--- src/rtl/noc_pkg.sv ---
// Shared mesh-router definitions: next-hop codes, flit fields, FSM states.
// Used by every input port and the per-output rr processors.
package noc_pkg;

   localparam logic [2:0] NH_N    = 3'd0;
   localparam logic [2:0] NH_S    = 3'd1;
   localparam logic [2:0] NH_W    = 3'd2;
   localparam logic [2:0] NH_E    = 3'd3;
   localparam logic [2:0] NH_L    = 3'd4;
   localparam logic [2:0] NH_NONE = 3'd7;

   typedef enum logic [1:0] {
      FT_BODY   = 2'b00,
      FT_TAIL   = 2'b01,
      FT_HEAD   = 2'b10,
      FT_SINGLE = 2'b11
   } flit_type_t;

   localparam int TYPE_W  = 2;
   localparam int COORD_W = 3;
   // field offsets counted down from the flit MSB
   localparam int DX_OFF  = 2;
   localparam int DY_OFF  = 5;

   typedef enum logic [1:0] {
      S_IDLE,
      S_ROUTE,
      S_ACTIVE,
      S_DRAIN
   } state_t;

   function automatic logic is_head(flit_type_t t);
      return (t == FT_HEAD) || (t == FT_SINGLE);
   endfunction

   function automatic logic is_last(flit_type_t t);
      return (t == FT_TAIL) || (t == FT_SINGLE);
   endfunction

endpackage

--- src/rtl/flit_fifo.sv ---
// Flit buffer with same-cycle push/pop; head is read combinationally.
// A push on full is accepted only when a pop frees the slot that cycle.
module flit_fifo #(
   parameter int DEPTH  = 4,
   parameter int FLIT_W = 32
) (
   input  logic                     clk,
   input  logic                     reset,
   input  logic                     push_i,
   input  logic [FLIT_W-1:0]        data_i,
   input  logic                     pop_i,
   output logic [FLIT_W-1:0]        head_o,
   output logic                     full_o,
   output logic                     empty_o,
   output logic [$clog2(DEPTH):0]   count_o
);

   localparam int AW = $clog2(DEPTH);
   localparam logic [AW:0] FULL_CNT = (AW+1)'(DEPTH);

   logic [FLIT_W-1:0] r_mem [DEPTH];
   logic [AW-1:0]     r_wptr;
   logic [AW-1:0]     r_rptr;
   logic [AW:0]       r_count;
   logic              w_push;
   logic              w_pop;

   assign empty_o = (r_count == '0);
   assign full_o  = (r_count == FULL_CNT);
   assign count_o = r_count;
   assign head_o  = r_mem[r_rptr];

   assign w_pop  = pop_i && !empty_o;
   assign w_push = push_i && (!full_o || w_pop);

   always_ff @(posedge clk) begin
      if (reset) begin
         r_wptr  <= '0;
         r_rptr  <= '0;
         r_count <= '0;
      end else begin
         if (w_push)
            r_wptr <= r_wptr + 1'b1;
         if (w_pop)
            r_rptr <= r_rptr + 1'b1;
         r_count <= r_count + {{AW{1'b0}}, w_push}
                            - {{AW{1'b0}}, w_pop};
      end
   end

   always_ff @(posedge clk) begin
      if (w_push)
         r_mem[r_wptr] <= data_i;
   end

endmodule

--- src/rtl/w_input_port.sv ---
// West input port: buffers flits, XY-routes each head, requests an output
// and dequeues on the matching grant, returning one credit per pop.
module w_input_port
   import noc_pkg::*;
#(
   parameter int X_ID   = 0,
   parameter int Y_ID   = 0,
   parameter int DEPTH  = 4,
   parameter int FLIT_W = 32
) (
   input  logic              clk,
   input  logic              reset,
   input  logic [FLIT_W-1:0] w_flit_i,
   input  logic              w_flit_valid_i,
   output logic              w_credit_o,
   output logic [2:0]        w_nexthop_addr_o,
   input  logic              n_grant_i,
   input  logic              s_grant_i,
   input  logic              e_grant_i,
   input  logic              l_grant_i,
   output logic [FLIT_W-1:0] flit_o,
   output logic              flit_valid_o,
   output logic              change_order_o,
   output logic              err_o
);

   localparam logic [COORD_W-1:0] MY_X = COORD_W'(X_ID);
   localparam logic [COORD_W-1:0] MY_Y = COORD_W'(Y_ID);

   logic [FLIT_W-1:0]        w_head;
   logic                     w_full;
   logic                     w_empty;
   logic [$clog2(DEPTH):0]   w_count;
   logic                     w_unused_cnt;
   flit_type_t               w_type;
   logic [COORD_W-1:0]       w_dx;
   logic [COORD_W-1:0]       w_dy;
   logic [2:0]               w_route_calc;
   logic                     w_uturn;
   state_t                   r_state;
   state_t                   w_cur;
   state_t                   w_next;
   logic [2:0]               r_route;
   logic [2:0]               w_nh;
   logic                     w_pop;
   logic                     w_xfer;
   logic                     w_fsm_err;
   logic [3:0]               w_gvec;
   logic [3:0]               w_gexp;
   logic                     w_gsel;
   logic                     w_bad_grant;
   logic                     w_drop;
   logic                     r_credit;
   logic                     r_err;

   flit_fifo #(
      .DEPTH  (DEPTH),
      .FLIT_W (FLIT_W)
   ) u_fifo (
      .clk     (clk),
      .reset   (reset),
      .push_i  (w_flit_valid_i),
      .data_i  (w_flit_i),
      .pop_i   (w_pop),
      .head_o  (w_head),
      .full_o  (w_full),
      .empty_o (w_empty),
      .count_o (w_count)
   );

   assign w_unused_cnt = ^w_count;

   assign w_type = flit_type_t'(w_head[FLIT_W-1 -: TYPE_W]);
   assign w_dx   = w_head[FLIT_W-1-DX_OFF -: COORD_W];
   assign w_dy   = w_head[FLIT_W-1-DY_OFF -: COORD_W];

   always_comb begin
      w_route_calc = NH_L;
      w_uturn      = 1'b0;
      if (w_dx > MY_X)
         w_route_calc = NH_E;
      else if (w_dx < MY_X) begin
         w_route_calc = NH_NONE;
         w_uturn      = 1'b1;
      end else if (w_dy > MY_Y)
         w_route_calc = NH_S;
      else if (w_dy < MY_Y)
         w_route_calc = NH_N;
   end

   // a head reaching the FIFO head is routed in that same cycle
   always_comb begin
      w_cur = r_state;
      if (r_state == S_IDLE && !w_empty && is_head(w_type))
         w_cur = S_ROUTE;
   end

   always_comb begin
      w_next    = r_state;
      w_pop     = 1'b0;
      w_xfer    = 1'b0;
      w_nh      = NH_NONE;
      w_fsm_err = 1'b0;
      unique case (w_cur)
         S_IDLE: begin
            if (!w_empty) begin
               w_pop     = 1'b1;
               w_fsm_err = 1'b1;
            end
         end
         S_ROUTE: begin
            w_next    = w_uturn ? S_DRAIN : S_ACTIVE;
            w_fsm_err = w_uturn;
         end
         S_ACTIVE: begin
            if (!w_empty) begin
               w_nh = r_route;
               if (w_gsel) begin
                  w_pop  = 1'b1;
                  w_xfer = 1'b1;
                  if (is_last(w_type))
                     w_next = S_IDLE;
               end
            end
         end
         S_DRAIN: begin
            if (!w_empty) begin
               w_pop = 1'b1;
               if (is_last(w_type))
                  w_next = S_IDLE;
            end
         end
         default: ;
      endcase
   end

   assign w_gvec = {n_grant_i, s_grant_i, e_grant_i, l_grant_i};

   always_comb begin
      w_gexp = 4'b0000;
      case (r_route)
         NH_N:    w_gexp = 4'b1000;
         NH_S:    w_gexp = 4'b0100;
         NH_E:    w_gexp = 4'b0010;
         NH_L:    w_gexp = 4'b0001;
         default: w_gexp = 4'b0000;
      endcase
   end

   assign w_gsel      = |(w_gvec & w_gexp);
   assign w_bad_grant = (w_cur == S_ACTIVE) ? |(w_gvec & ~w_gexp)
                                            : |w_gvec;
   assign w_drop      = w_flit_valid_i && w_full && !w_pop;

   always_ff @(posedge clk) begin
      if (reset) begin
         r_state  <= S_IDLE;
         r_route  <= NH_NONE;
         r_credit <= 1'b0;
         r_err    <= 1'b0;
      end else begin
         r_state  <= w_next;
         if (w_cur == S_ROUTE)
            r_route <= w_route_calc;
         r_credit <= w_pop;
         if (w_fsm_err || w_bad_grant || w_drop)
            r_err <= 1'b1;
      end
   end

   assign w_nexthop_addr_o = w_nh;
   assign flit_valid_o     = w_xfer;
   assign flit_o           = w_xfer ? w_head : '0;
   assign change_order_o   = w_xfer && is_last(w_type);
   assign w_credit_o       = r_credit;
   assign err_o            = r_err;

endmodule
--- config.mk ---
export PLATFORM = ihp-sg13g2
export DESIGN_NAME = w_input_port
export DESIGN_NICKNAME = d
export VERILOG_FILES = /design/src/rtl/noc_pkg.sv /design/src/rtl/flit_fifo.sv /design/src/rtl/w_input_port.sv
export SDC_FILE = /design/constraint.sdc
export NUM_CORES = 1
export LEC_CHECK = 0
export BUFFER_PORTS_ARGS = -buffer_cell sg13g2_buf_4
export CORE_ASPECT_RATIO = 1.1
export CORE_UTILIZATION = 45
export DETAILED_ROUTE_END_ITERATION = 12
export PLACE_DENSITY = 0.76
export SETUP_SLACK_MARGIN = 0.3
export SYNTH_ARGS = -nofsm -noshare
export SYNTH_HDL_FRONTEND = slang
export SYNTH_SLANG_ARGS = --single-unit
--- constraint.sdc ---
create_clock -name clk -period 1.5 [get_ports clk]
set_input_delay 0.3 -clock clk [delete_from_list [all_inputs] [get_ports clk]]
set_output_delay 0.3 -clock clk [all_outputs]
set_load 0.02 [all_outputs]
* Word level (Yosys, flattened, before mapping)
Memories as Yosys holds them, arrays and structs flattened. A register that Yosys moved wholly into a read port is not among the register bits.
Cells that the tools add are included.
** Word-level totals
- Input bits :: 39
- Memory bits (read-only) :: 0
- RAM bits :: 128
- Output and inout bits :: 39
- Word-level logic and storage cells :: 78
- Bits in latches :: 0
- Register bits after elaboration :: 14
- Memories :: 1
** Memories
- u_fifo.r_mem :: depth 4, width 32, read ports 1, clocked after memory_dff 1, wr ports 1, line flit_fifo.sv:21 : logic [FLIT_W-1:0] r_mem [DEPTH];
** Cells by class
- Divide/modulo/power cells :: 0
- Multiply operators :: 0
- Shift operators :: 0
- Bitwise gates (word level) :: 3
- Equality and inequality tests :: 13
- Muxes and demuxes :: 23
- Add/sub/neg operators :: 4
- $lt $le $gt $ge :: 2
- Reductions and logical operators :: 25
** Operators by type and width (count)
- $mux 32 :: 1
- $pmux 4 s4 :: 1
- $mux 2 :: 7
- $mux 3 :: 4
- $reduce_or 4->1 :: 3
- $and 4x4->4 :: 2
- $eq 2x2->1 const B :: 4
- $mux 1 :: 8
- $logic_and 1x1->1 :: 7
- $eq 3x3->1 const B :: 2
- $gt 3x1->1 const B :: 2
- $logic_not 3->1 :: 2
- $ne 2x2->1 const B :: 3
- $pmux 2 s3 :: 1
- $logic_or 1x1->1 :: 5
- $add 2x1->2 const B :: 2
- $eq 2x1->1 const B :: 2
- $logic_not 2->1 :: 2
- $not 4->4 :: 1
- $reduce_and 4->1 :: 1
- $add 3x1->3 :: 1
- $eq 3x1->1 const B :: 1
- $eq 3x2->1 const B :: 1
- $logic_not 1->1 :: 3
- other kinds (4) :: 4

* Logic depth before layout (Yosys ltp)
Gate-level depths: netlist of run 1.
- Word-level depth :: 13
- Gate-level depth with buffers :: 9
- Depth with buffers taken out :: 5

* Modules after synthesis
Synthesis of run 1 repeated with hierarchy kept, for this count alone.
** Unflattened totals
- Cell total of the unflattened synthesis :: 456
- Area total of the unflattened synthesis :: 12290.7 µm²
** By module, submodules not included
- flit_fifo :: cells an instance 370, sequential area each 6711.5 µm², area each 11189.4 µm², times used 1
- w_input_port :: cells an instance 86, sequential area each 293.9 µm², area each 1101.3 µm², times used 1

* Least setup slack after synthesis of run 1
Ideal clock, no wire load.
- Path kind :: reg-to-output
- Start :: register with a tool-made name
- End :: output flit_o[10]
- Arrival :: 1.098 ns
- Cell stages (with the launch flop) :: 6
- Required time :: 1.200 ns
- Path buffers :: 3
- Slack :: 0.102 ns
- Path through :: dfrbpq_1 -> buf_8 -> buf_2 -> buf_2 -> mux4_1 -> and2_1
** RTL lines
- end, declared :: line w_input_port.sv:21 : output logic [FLIT_W-1:0] flit_o,

* Final worst setup path of run 1
- Start :: register r_route[2]
- End :: output flit_o[5]
** Between the ends
- Longest elaborated chain between the ends :: 8
- Elaborated cells between the ends (all ways) :: 11
- Those cells by class :: 3 x eq/ne; 5 x mux; 1 x bitwise; 2 x reduce/logical
** Ends and longest elaborated chain
- start, declared :: line w_input_port.sv:43 : logic [2:0] r_route;
- start signal, assigned :: line w_input_port.sv:164 : r_route <= w_route_calc;
- $eq 3x3->1, or another cell as far along :: line w_input_port.sv:141 : case (r_route)
- $pmux 4 s4 * :: line w_input_port.sv:141
- $and 4x4->4 * :: line w_input_port.sv:150 : assign w_gsel = |(w_gvec & w_gexp);
- $reduce_or 4->1 * :: line w_input_port.sv:150
- $mux 1 * :: line w_input_port.sv:118 : if (w_gsel) begin
- $mux 1 * :: line w_input_port.sv:116 : if (!w_empty) begin
- $mux 1 * :: line w_input_port.sv:104 : unique case (w_cur)
- $mux 32 * :: line w_input_port.sv:173 : assign flit_o = w_xfer ? w_head : '0;
Every way passes the cells marked *; elsewhere a longest branch is shown, timed or not.

==> metrics.yaml, run 1 <==
cts:
  cts_inserted_buffers: 49
  cts_root_buf: "buf_8"
  clk_latency_ps: 370
  cts_sinks: 143
  clock_path_buffers: 3
  cts_tree: "built"
  htreeDepth: 5
  clk_pin_slew_ps: 30
timing:
  slew_headroom: 0.886
  hold_viol: 0
  drv_fanout: 1
  fin_worst_skew_ps: 7.10
  fmax_mhz: 606
  period_minus_slack_ps: 1650
  setup-violations-final: 129
  worst_slack_ps: -149
  worstMarginPinSlew_ps: 286
  slew_viol_final: 0
  timing.final.crit_share: 1.10
  rsz0062_at_grt: "yes"
setup_path:
  crit_buf_inv: 3
  critPathLaunchType: "register"
  cp_common_cell: "buf_8"
  critical_path.max_stage_delay_ps: 200
  worst_path_max_delay_cell: "dfrbpq_2"
  crit_chain: "mux2_1, a22oi_1, nor2_2, buf_8, buf_16, and2_2, buf_8"
  critPathRequiredTime_ps: 1200
  cp_top_family: "buffers and inverters"
  worst-path-max-fanout: 8
  arrival_ps: 1350
  timing.reg2reg.setup_slack_ps: -80
  worstSetupPathType: "reg2out"
  endpoint_kind: "output port"
grt:
  gr-usage-all-layers: 0.0774
  antenna_found_initial: 0
  grt_pass1_vias: 4960
  grt_max_degree: 17
  overflow: 0
  grt_pass1_wl_um: 36100
synthesis:
  synthCells: 467
  synth_area_um2: 12600
  synth.distinct_cells: 31
  yosys_warnings: 1
  ys_seq_area_frac: 0.558
  avgSynthCellArea_um2: 26.9
  ys_ff_latch: 143
route:
  drc: 0
  wl_per_cell_um: 28.9
  wl_um: 23300
  vias: 4498
  drt-initial-drc-count: 160
  postRouteAntennaNets: 0
  dr.pass1.iters: 4
  routed_via_density: 5.57
power_and_ir_drop:
  powerDensity_nw_per_um2: 828
  share_seq_of_total_power: 0.514
  p_leak_uw: 0.779
  p_switching_uw: 2770
  combinationalPowerShare: 0.171
  power_uw: 14500
  p_int_uw: 11800
  swShare: 0.191
  power_frac_clock: 0.316
  peakVddDrop_mv: 15.4
place:
  port_buffers: 77
  placed_area_um2: 14700
  gp_congestion: 0.481
  dpl.hpwl_um: 16400
layout:
  num-nets-final: 833
  antenna_cells: 0
  nFillCells: 1169
  multi_input_area_um2: 4780
  postLayoutCellArea_um2: 17500
  drive_gt1_frac: 0.275
  syn2layout_area_growth_pct: 39.7
  seqCellArea_um2: 7020
floorplanning:
  fp-row-count: 45
  dieArea_um2: 40800
  ios: 78
  core_um2: 27000
  nWellTaps: 0
  die_w_um: 194
  initial_core_util: 0.464
  die_h_um: 210
outcome:
  outcome: "finished with violations"
  violations: "max-fanout violations, negative setup slack"
worst_hold_path:
  hold_path_class: "in2reg"
job:
  maxCapViolCount: 0
==> cell type report <==
class                      instances  area share
clock inverter                    15     0.00466
sequential                       143       0.400
tie                              143      0.0592
clock buffer                      49      0.0858
inverter                           6     0.00186
multi-input combinational        280       0.272
timing repair buffer             171       0.176
==> through the flow <==
stage	hold slack [ps]	TNS, ps	std cells	util	worst slack (ps)
finish	132	-6700	807	0.649	-149
global route	104	-19690	807	0.649	-231
CTS	105	-4110	801	0.642	-146
detailed placement	309	-537	704	0.543	-31.5
global placement	308	-25.5	704	0.543	-7.20
floorplan	299	0	609	-	213
==> cells by family (layout without fill, tap and decap cells) <==
| group | count (synthesis) | count (layout) | synth area share |
|---|---|---|---|
| buf+inv | 43 | 241 | 0.0661 |
| flops | 143 | 143 | 0.558 |
| mux | 165 | 165 | 0.289 |
| other cells | 1 | 143 | 0.000578 |
| simple gates | 91 | 91 | 0.0672 |
| compound gates | 23 | 23 | 0.0173 |
| xor+xnor | 1 | 1 | 0.00116 |
==> placed cells by master, fill, tap and decap left out, types with 3 or more instances in the layout <==
cell | synthesis | final
and2_2 | 0 | 13
nand2b_1 | 4 | 4
nand2_1 | 5 | 3
buf_2 | 6 | 12
nand2_2 | 1 | 3
buf_4 | 6 | 67
nor2_1 | 12 | 9
buf_8 | 1 | 77
o21ai_1 | 15 | 15
buf_1 | 12 | 32
and2_1 | 37 | 24
inv_1 | 6 | 21
a21oi_1 | 5 | 4
dfrbpq_2 | 0 | 9
dfrbpq_1 | 143 | 134
mux2_1 | 133 | 133
buf_16 | 12 | 32
nand3_1 | 6 | 6
nor2_2 | 0 | 3
tiehi | 1 | 143
or3_1 | 5 | 5
or2_1 | 4 | 4
nor3_1 | 6 | 5
mux4_1 | 32 | 32
==> worst paths after layout <==
| kind | start | endpoint | cells after the start |
|---|---|---|---|
| hold / removal | w_flit_i[4] | u_fifo.r_mem[3][4]$_DFFE_PP_ | 2 |
| setup reg to reg | u_fifo.count_o[1]$_SDFF_PP0_ | r_route[2]$_SDFFE_PP1P_ | 15 |
| setup / recovery | r_route[2]$_SDFFE_PP1P_ | flit_o[5] | 7 |
| hold reg to reg | u_fifo.r_mem[0][10]$_DFFE_PP_ | u_fifo.r_mem[0][10]$_DFFE_PP_ | 1 |
==> what timing repair did <==
item | 4_1_cts | 5_1_grt
endpoints found under the setup margin | 175 | 180
resized for setup | 98 | 22
setup buffers | 33 | 6
pin swaps | 17 | 10
hold buffers | 0 | 0
==> worst reg2reg max path: stages (launching register included) <==
cell      delay [ps]
dfrbpq_2         190
or3_1            100
buf_1             80
buf_1             60
buf_2             70
buf_2             70
buf_1             60
buf_1             70
buf_1             60
buf_1             70
buf_1             70
buf_1             60
and3_2           160
nand2_2           70
nor4_2           160
or3_1            120
==> cells in the mapped netlist (all sizes together) <==
| cell type | n | area share |
|---|---|---|
| a21oi | 5 | 0.0036 |
| nand4 | 2 | 0.0017 |
| nand2b | 4 | 0.0029 |
| nand2 | 6 | 0.0038 |
| nand3 | 6 | 0.0043 |
| mux2 | 133 | 0.19 |
| or4 | 1 | 0.0012 |
| xnor2 | 1 | 0.0012 |
| a22oi | 1 | 0.00086 |
| a21o | 2 | 0.0020 |
| and2 | 37 | 0.027 |
| and4 | 1 | 0.0012 |
| buf | 37 | 0.063 |
| nor2b | 3 | 0.0022 |
| or2 | 4 | 0.0029 |
| mux4 | 32 | 0.097 |
| nor2 | 12 | 0.0069 |
| and3 | 1 | 0.0010 |
| o21ai | 15 | 0.011 |
| nor4 | 2 | 0.0017 |
| tiehi | 1 | 0.00058 |
| or3 | 5 | 0.0051 |
| nor3 | 7 | 0.0056 |
| dfrbpq | 143 | 0.56 |
| inv | 6 | 0.0026 |
==> state kept, by name (all words and copies together), names as in the netlist, named ones only <==
| signal | count |
|---|---|
| r_state | 1 |
| r_route | 3 |
| u_fifo.r_rptr | 2 |
| u_fifo.r_wptr | 2 |
| err_o | 1 |
| u_fifo.r_mem | 128 |
| w_credit_o | 1 |
| u_fifo.count_o | 3 |
==> power groups by stage <==
stage	Sequential [µW]	Clock [µW]	Combinational, µW
after floorplan	7270	0	1730
after global placement	7440	0	1960
after detailed placement	7510	0	2020
after CTS	7460	4620	2380
after global routing	7560	4810	2660
final	7460	4580	2480
==> per-layer routing <==
layer | vias up | routed length, µm | GRT usage
Metal5 | - | 0 | 0
Metal2 | 2057 | 13600 | 0.201
Metal3 | 70 | 9360 | 0.115
Metal1 | 2371 | - | -
Metal4 | 0 | 398 | 0.00126
Note: power is estimated with default switching activity, not from simulation.
==> run 2, diff against run 1 <==
Settings changed: ABC_AREA from default to 1, SKIP_LAST_GASP from default to 1.
==> run 2 against run 1 <==
The run still ends with max-fanout violations, negative setup slack unresolved. Worst setup slack got worse by 200 ps. First-iteration DRC count rose to 3.4 times the previous value. Total power rose by 27%. Synthesized cell count rose by 70%. Cell count rose by 53%. Sequential power rose by 11%. Clock skew rose by 4.1 ps. Highest routed layer is now Metal5. Maximum frequency fell by 11%. Largest cell class unchanged.
==> metrics.yaml, run 2 <==
cts:
  cts_tree: "built"
  cts_sinks: 143  # unchanged
  cts_inserted_buffers: 49  # unchanged
  clk_latency_ps: 380  # about the same
  htreeDepth: 5  # unchanged
  cts_root_buf: "buf_8"
  cts_hold_buf: 0  # unchanged
  clock_path_buffers: 3  # unchanged
  clk_pin_slew_ps: 20  # about the same
timing:
  timing.final.crit_share: 1.23  # +0.135
  hold_viol: 0  # unchanged
  slew_viol_final: 0  # unchanged
  worstMarginPinSlew_ps: 275  # -11.1 ps
  drv_fanout: 1  # unchanged
  fin_worst_skew_ps: 11.2  # +4.07 ps
  whs_ps: 164  # +32.3 ps
  worst_slack_ps: -351  # -202 ps
  rsz0062_at_grt: "yes"
  slew_headroom: 0.890  # +0.00441
  setup-violations-final: 171  # +33%
  period_minus_slack_ps: 1850  # +202 ps
  fmax_mhz: 540  # -11%
grt:
  grt_pass1_wl_um: 46100  # +28%
  grt_pass1_vias: 6852  # +38%
  grt_max_degree: 17  # unchanged
  gr-usage-all-layers: 0.0953  # +0.0179
  antenna_found_initial: 0  # unchanged
  overflow: 0  # unchanged
place:
  gp_congestion: 0.490  # +2.1%
  dpl.hpwl_um: 18300  # +12%
  port_buffers: 77  # unchanged
  placed_area_um2: 15200  # +3.4%
synthesis:
  synth_top_area_frac: 0.540  # -0.0181
  yosys_warnings: 1  # unchanged
  ys.flop_type: "dfrbpq_1"
  synth_area_um2: 13000  # +3.4%
  synth.top_cells.by_area: "dfrbpq_1 (54%), o21ai_1 (12%), nand2_1 (8.8%)"
  synthCells: 794  # +70%
  synth.most_common_cell: "o21ai_1"
  ys_seq_area_frac: 0.540  # -0.0181
  ys_top_cells_by_count: "o21ai_1 (167), nand2_1 (157), dfrbpq_1 (143)"
  ys_ff_latch: 143  # unchanged
  yosys.area.top_type: "dfrbpq_1"
  avgSynthCellArea_um2: 16.3  # -39%
  synth.distinct_cells: 27  # -13%
power_and_ir_drop:
  p_leak_uw: 0.700  # -10%
  peakVddDrop_mv: 15.2  # -1.2%
  powerDensity_nw_per_um2: 887  # +7.1%
floorplanning:
  die_w_um: 197  # +1.4%
  core_um2: 28000  # +3.8%
  dieArea_um2: 41900  # +2.8%
  nWellTaps: 0  # unchanged
  ios: 78  # unchanged
  die_h_um: 213  # +1.4%
  fp-row-count: 46  # +2.2%
  initial_core_util: 0.463  # -0.00185
worst_hold_path:
  min_to: "u_fifo.r_mem[3][8]$_DFFE_PP_"
  hold_path_class: "in2reg"
  worstHoldStart: "w_flit_i[8]"
  hold_depth: 3  # +1
setup_path:
  r2r_end: "err_o$_SDFFE_PP0P_"
  worstSetupPathType: "reg2reg"
  endpoint_kind: "register"
  rr_startpoint: "r_route[1]$_SDFFE_PP1P_"
  arrival_ps: 2090  # +740 ps
  timing.reg2reg.setup_slack_ps: -350  # -270 ps
  critPathRequiredTime_ps: 1740  # +540 ps
  critPathLaunchType: "register"
  r2r_cells: 18  # +3
  worst-path-max-fanout: 5  # -3
layout:
  nFillCells: 1060  # -9.3%
  drive_gt1_frac: 0.307  # +0.0315
  antenna_cells: 0  # unchanged
  syn2layout_area_growth_pct: 60.4
  layout_common_cells: "o21ai_1 (167), tiehi (143), dfrbpq_1 (135), nand2_1 (102), buf_8 (99)"
  top_register: "u_fifo.r_mem"
  num-nets-final: 1259  # +51%
  mostFrequentLayoutCell: "o21ai_1"
  largest_register_ffs: 128  # unchanged
  seqCellArea_um2: 7020  # about the same
  multi_input_area_um2: 4990  # +4.5%
  postLayoutCellArea_um2: 20800  # +19%
outcome:
  outcome: "finished with violations"
  violations: "max-fanout violations, negative setup slack"
route:
  wl_per_cell_um: 26.1  # -9.5%
  routed_via_density: 5.68  # +2.0%
  dr.pass1.iters: 5  # +1
  postRouteAntennaNets: 0  # unchanged
  wl_um: 32200  # +38%
  drc: 0  # unchanged
  drt-initial-drc-count: 543  # +240%
  vias: 7008  # +56%
job:
  maxCapViolCount: 0  # unchanged
==> run 2: power by group <==
group / switching (µW) / internal, µW / total [µW]
logic: 2700 / 2820 / 5520
registers: 759 / 7540 / 8300
clock network: 1440 / 3190 / 4640
==> run 2: routing by layer <==
layer | GRT usage | vias up | routed length (µm)
Metal5 | 0 | - | 18
Metal1 | - | 3445 | -
Metal2 | 0.262 | 3230 | 18000
Metal3 | 0.131 | 331 | 11700
Metal4 | 0.00363 | 2 | 2530
==> run 2: timing repair <==
action / 4_1_cts / 5_1_grt
setup buffers: 95 / 23
endpoints found under the setup margin: 177 / 179
pin swaps: 36 / 31
resized for setup: 284 / 88
cloned: 0 / 0
==> run 2: critical path: stages (launching register included) <==
cell and delay, ps:
dfrbpq_2 220, nand3_1 130, buf_1 100, buf_1 70, buf_1 60, buf_1 60
buf_1 60, buf_1 60, buf_1 60, buf_1 70, buf_1 60, buf_1 60
buf_1 70, buf_1 70, buf_1 60, o21ai_1 110, nand4_1 190, nor3_2 140
a21oi_2 70
==> run 2: per-stage QoR <==
step | total power (µW) | util | cells | setup slack (ps) | TNS (ps)
after floorplan | 10600 | - | 936 | 182 | 0
after global placement | 11300 | 0.541 | 1051 | 6.52 | 0
after detailed placement | 11500 | 0.541 | 1051 | -13.9 | -26.8
after CTS | 17600 | 0.705 | 1210 | -157 | -4890
after global routing | 19200 | 0.742 | 1233 | -460 | -33710
final | 18500 | 0.742 | 1233 | -351 | -19920
==> run 2: cells by family (layout without fill, tap and decap cells) <==
group           after synthesis  in the layout  share of synthesized area
simple gates                243            243                      0.144
compound gates              242            242                      0.171
flops                       143            143                      0.540
buf+inv                     139            436                      0.109
mux                          25             25                     0.0350
other cells                   1            143                   0.000560
xor+xnor                      1              1                    0.00112
==> run 2: how the worst max path moves through the flow <==
stage / to / cells after the start / start
after floorplan: u_fifo.r_mem[1][10]$_DFFE_PP_ / 14 / n_grant_i
after global placement: flit_o[7] / 7 / register
after detailed placement: u_fifo.r_mem[2][5]$_DFFE_PP_ / 13 / n_grant_i
after CTS: flit_o[9] / 10 / r_route[1]$_SDFFE_PP1P_
after global routing: err_o$_SDFFE_PP0P_ / 18 / r_route[1]$_SDFFE_PP1P_
final: err_o$_SDFFE_PP0P_ / 18 / r_route[1]$_SDFFE_PP1P_
==> run 2: layout make-up <==
cell class | instances | share of cell area
inverters | 87 | 0.0249
clock inverters | 15 | 0.00392
tie cells | 143 | 0.0499
flip-flops and latches | 143 | 0.337
multi-input cells | 511 | 0.240
repair buffers | 285 | 0.272
clock buffers | 49 | 0.0723
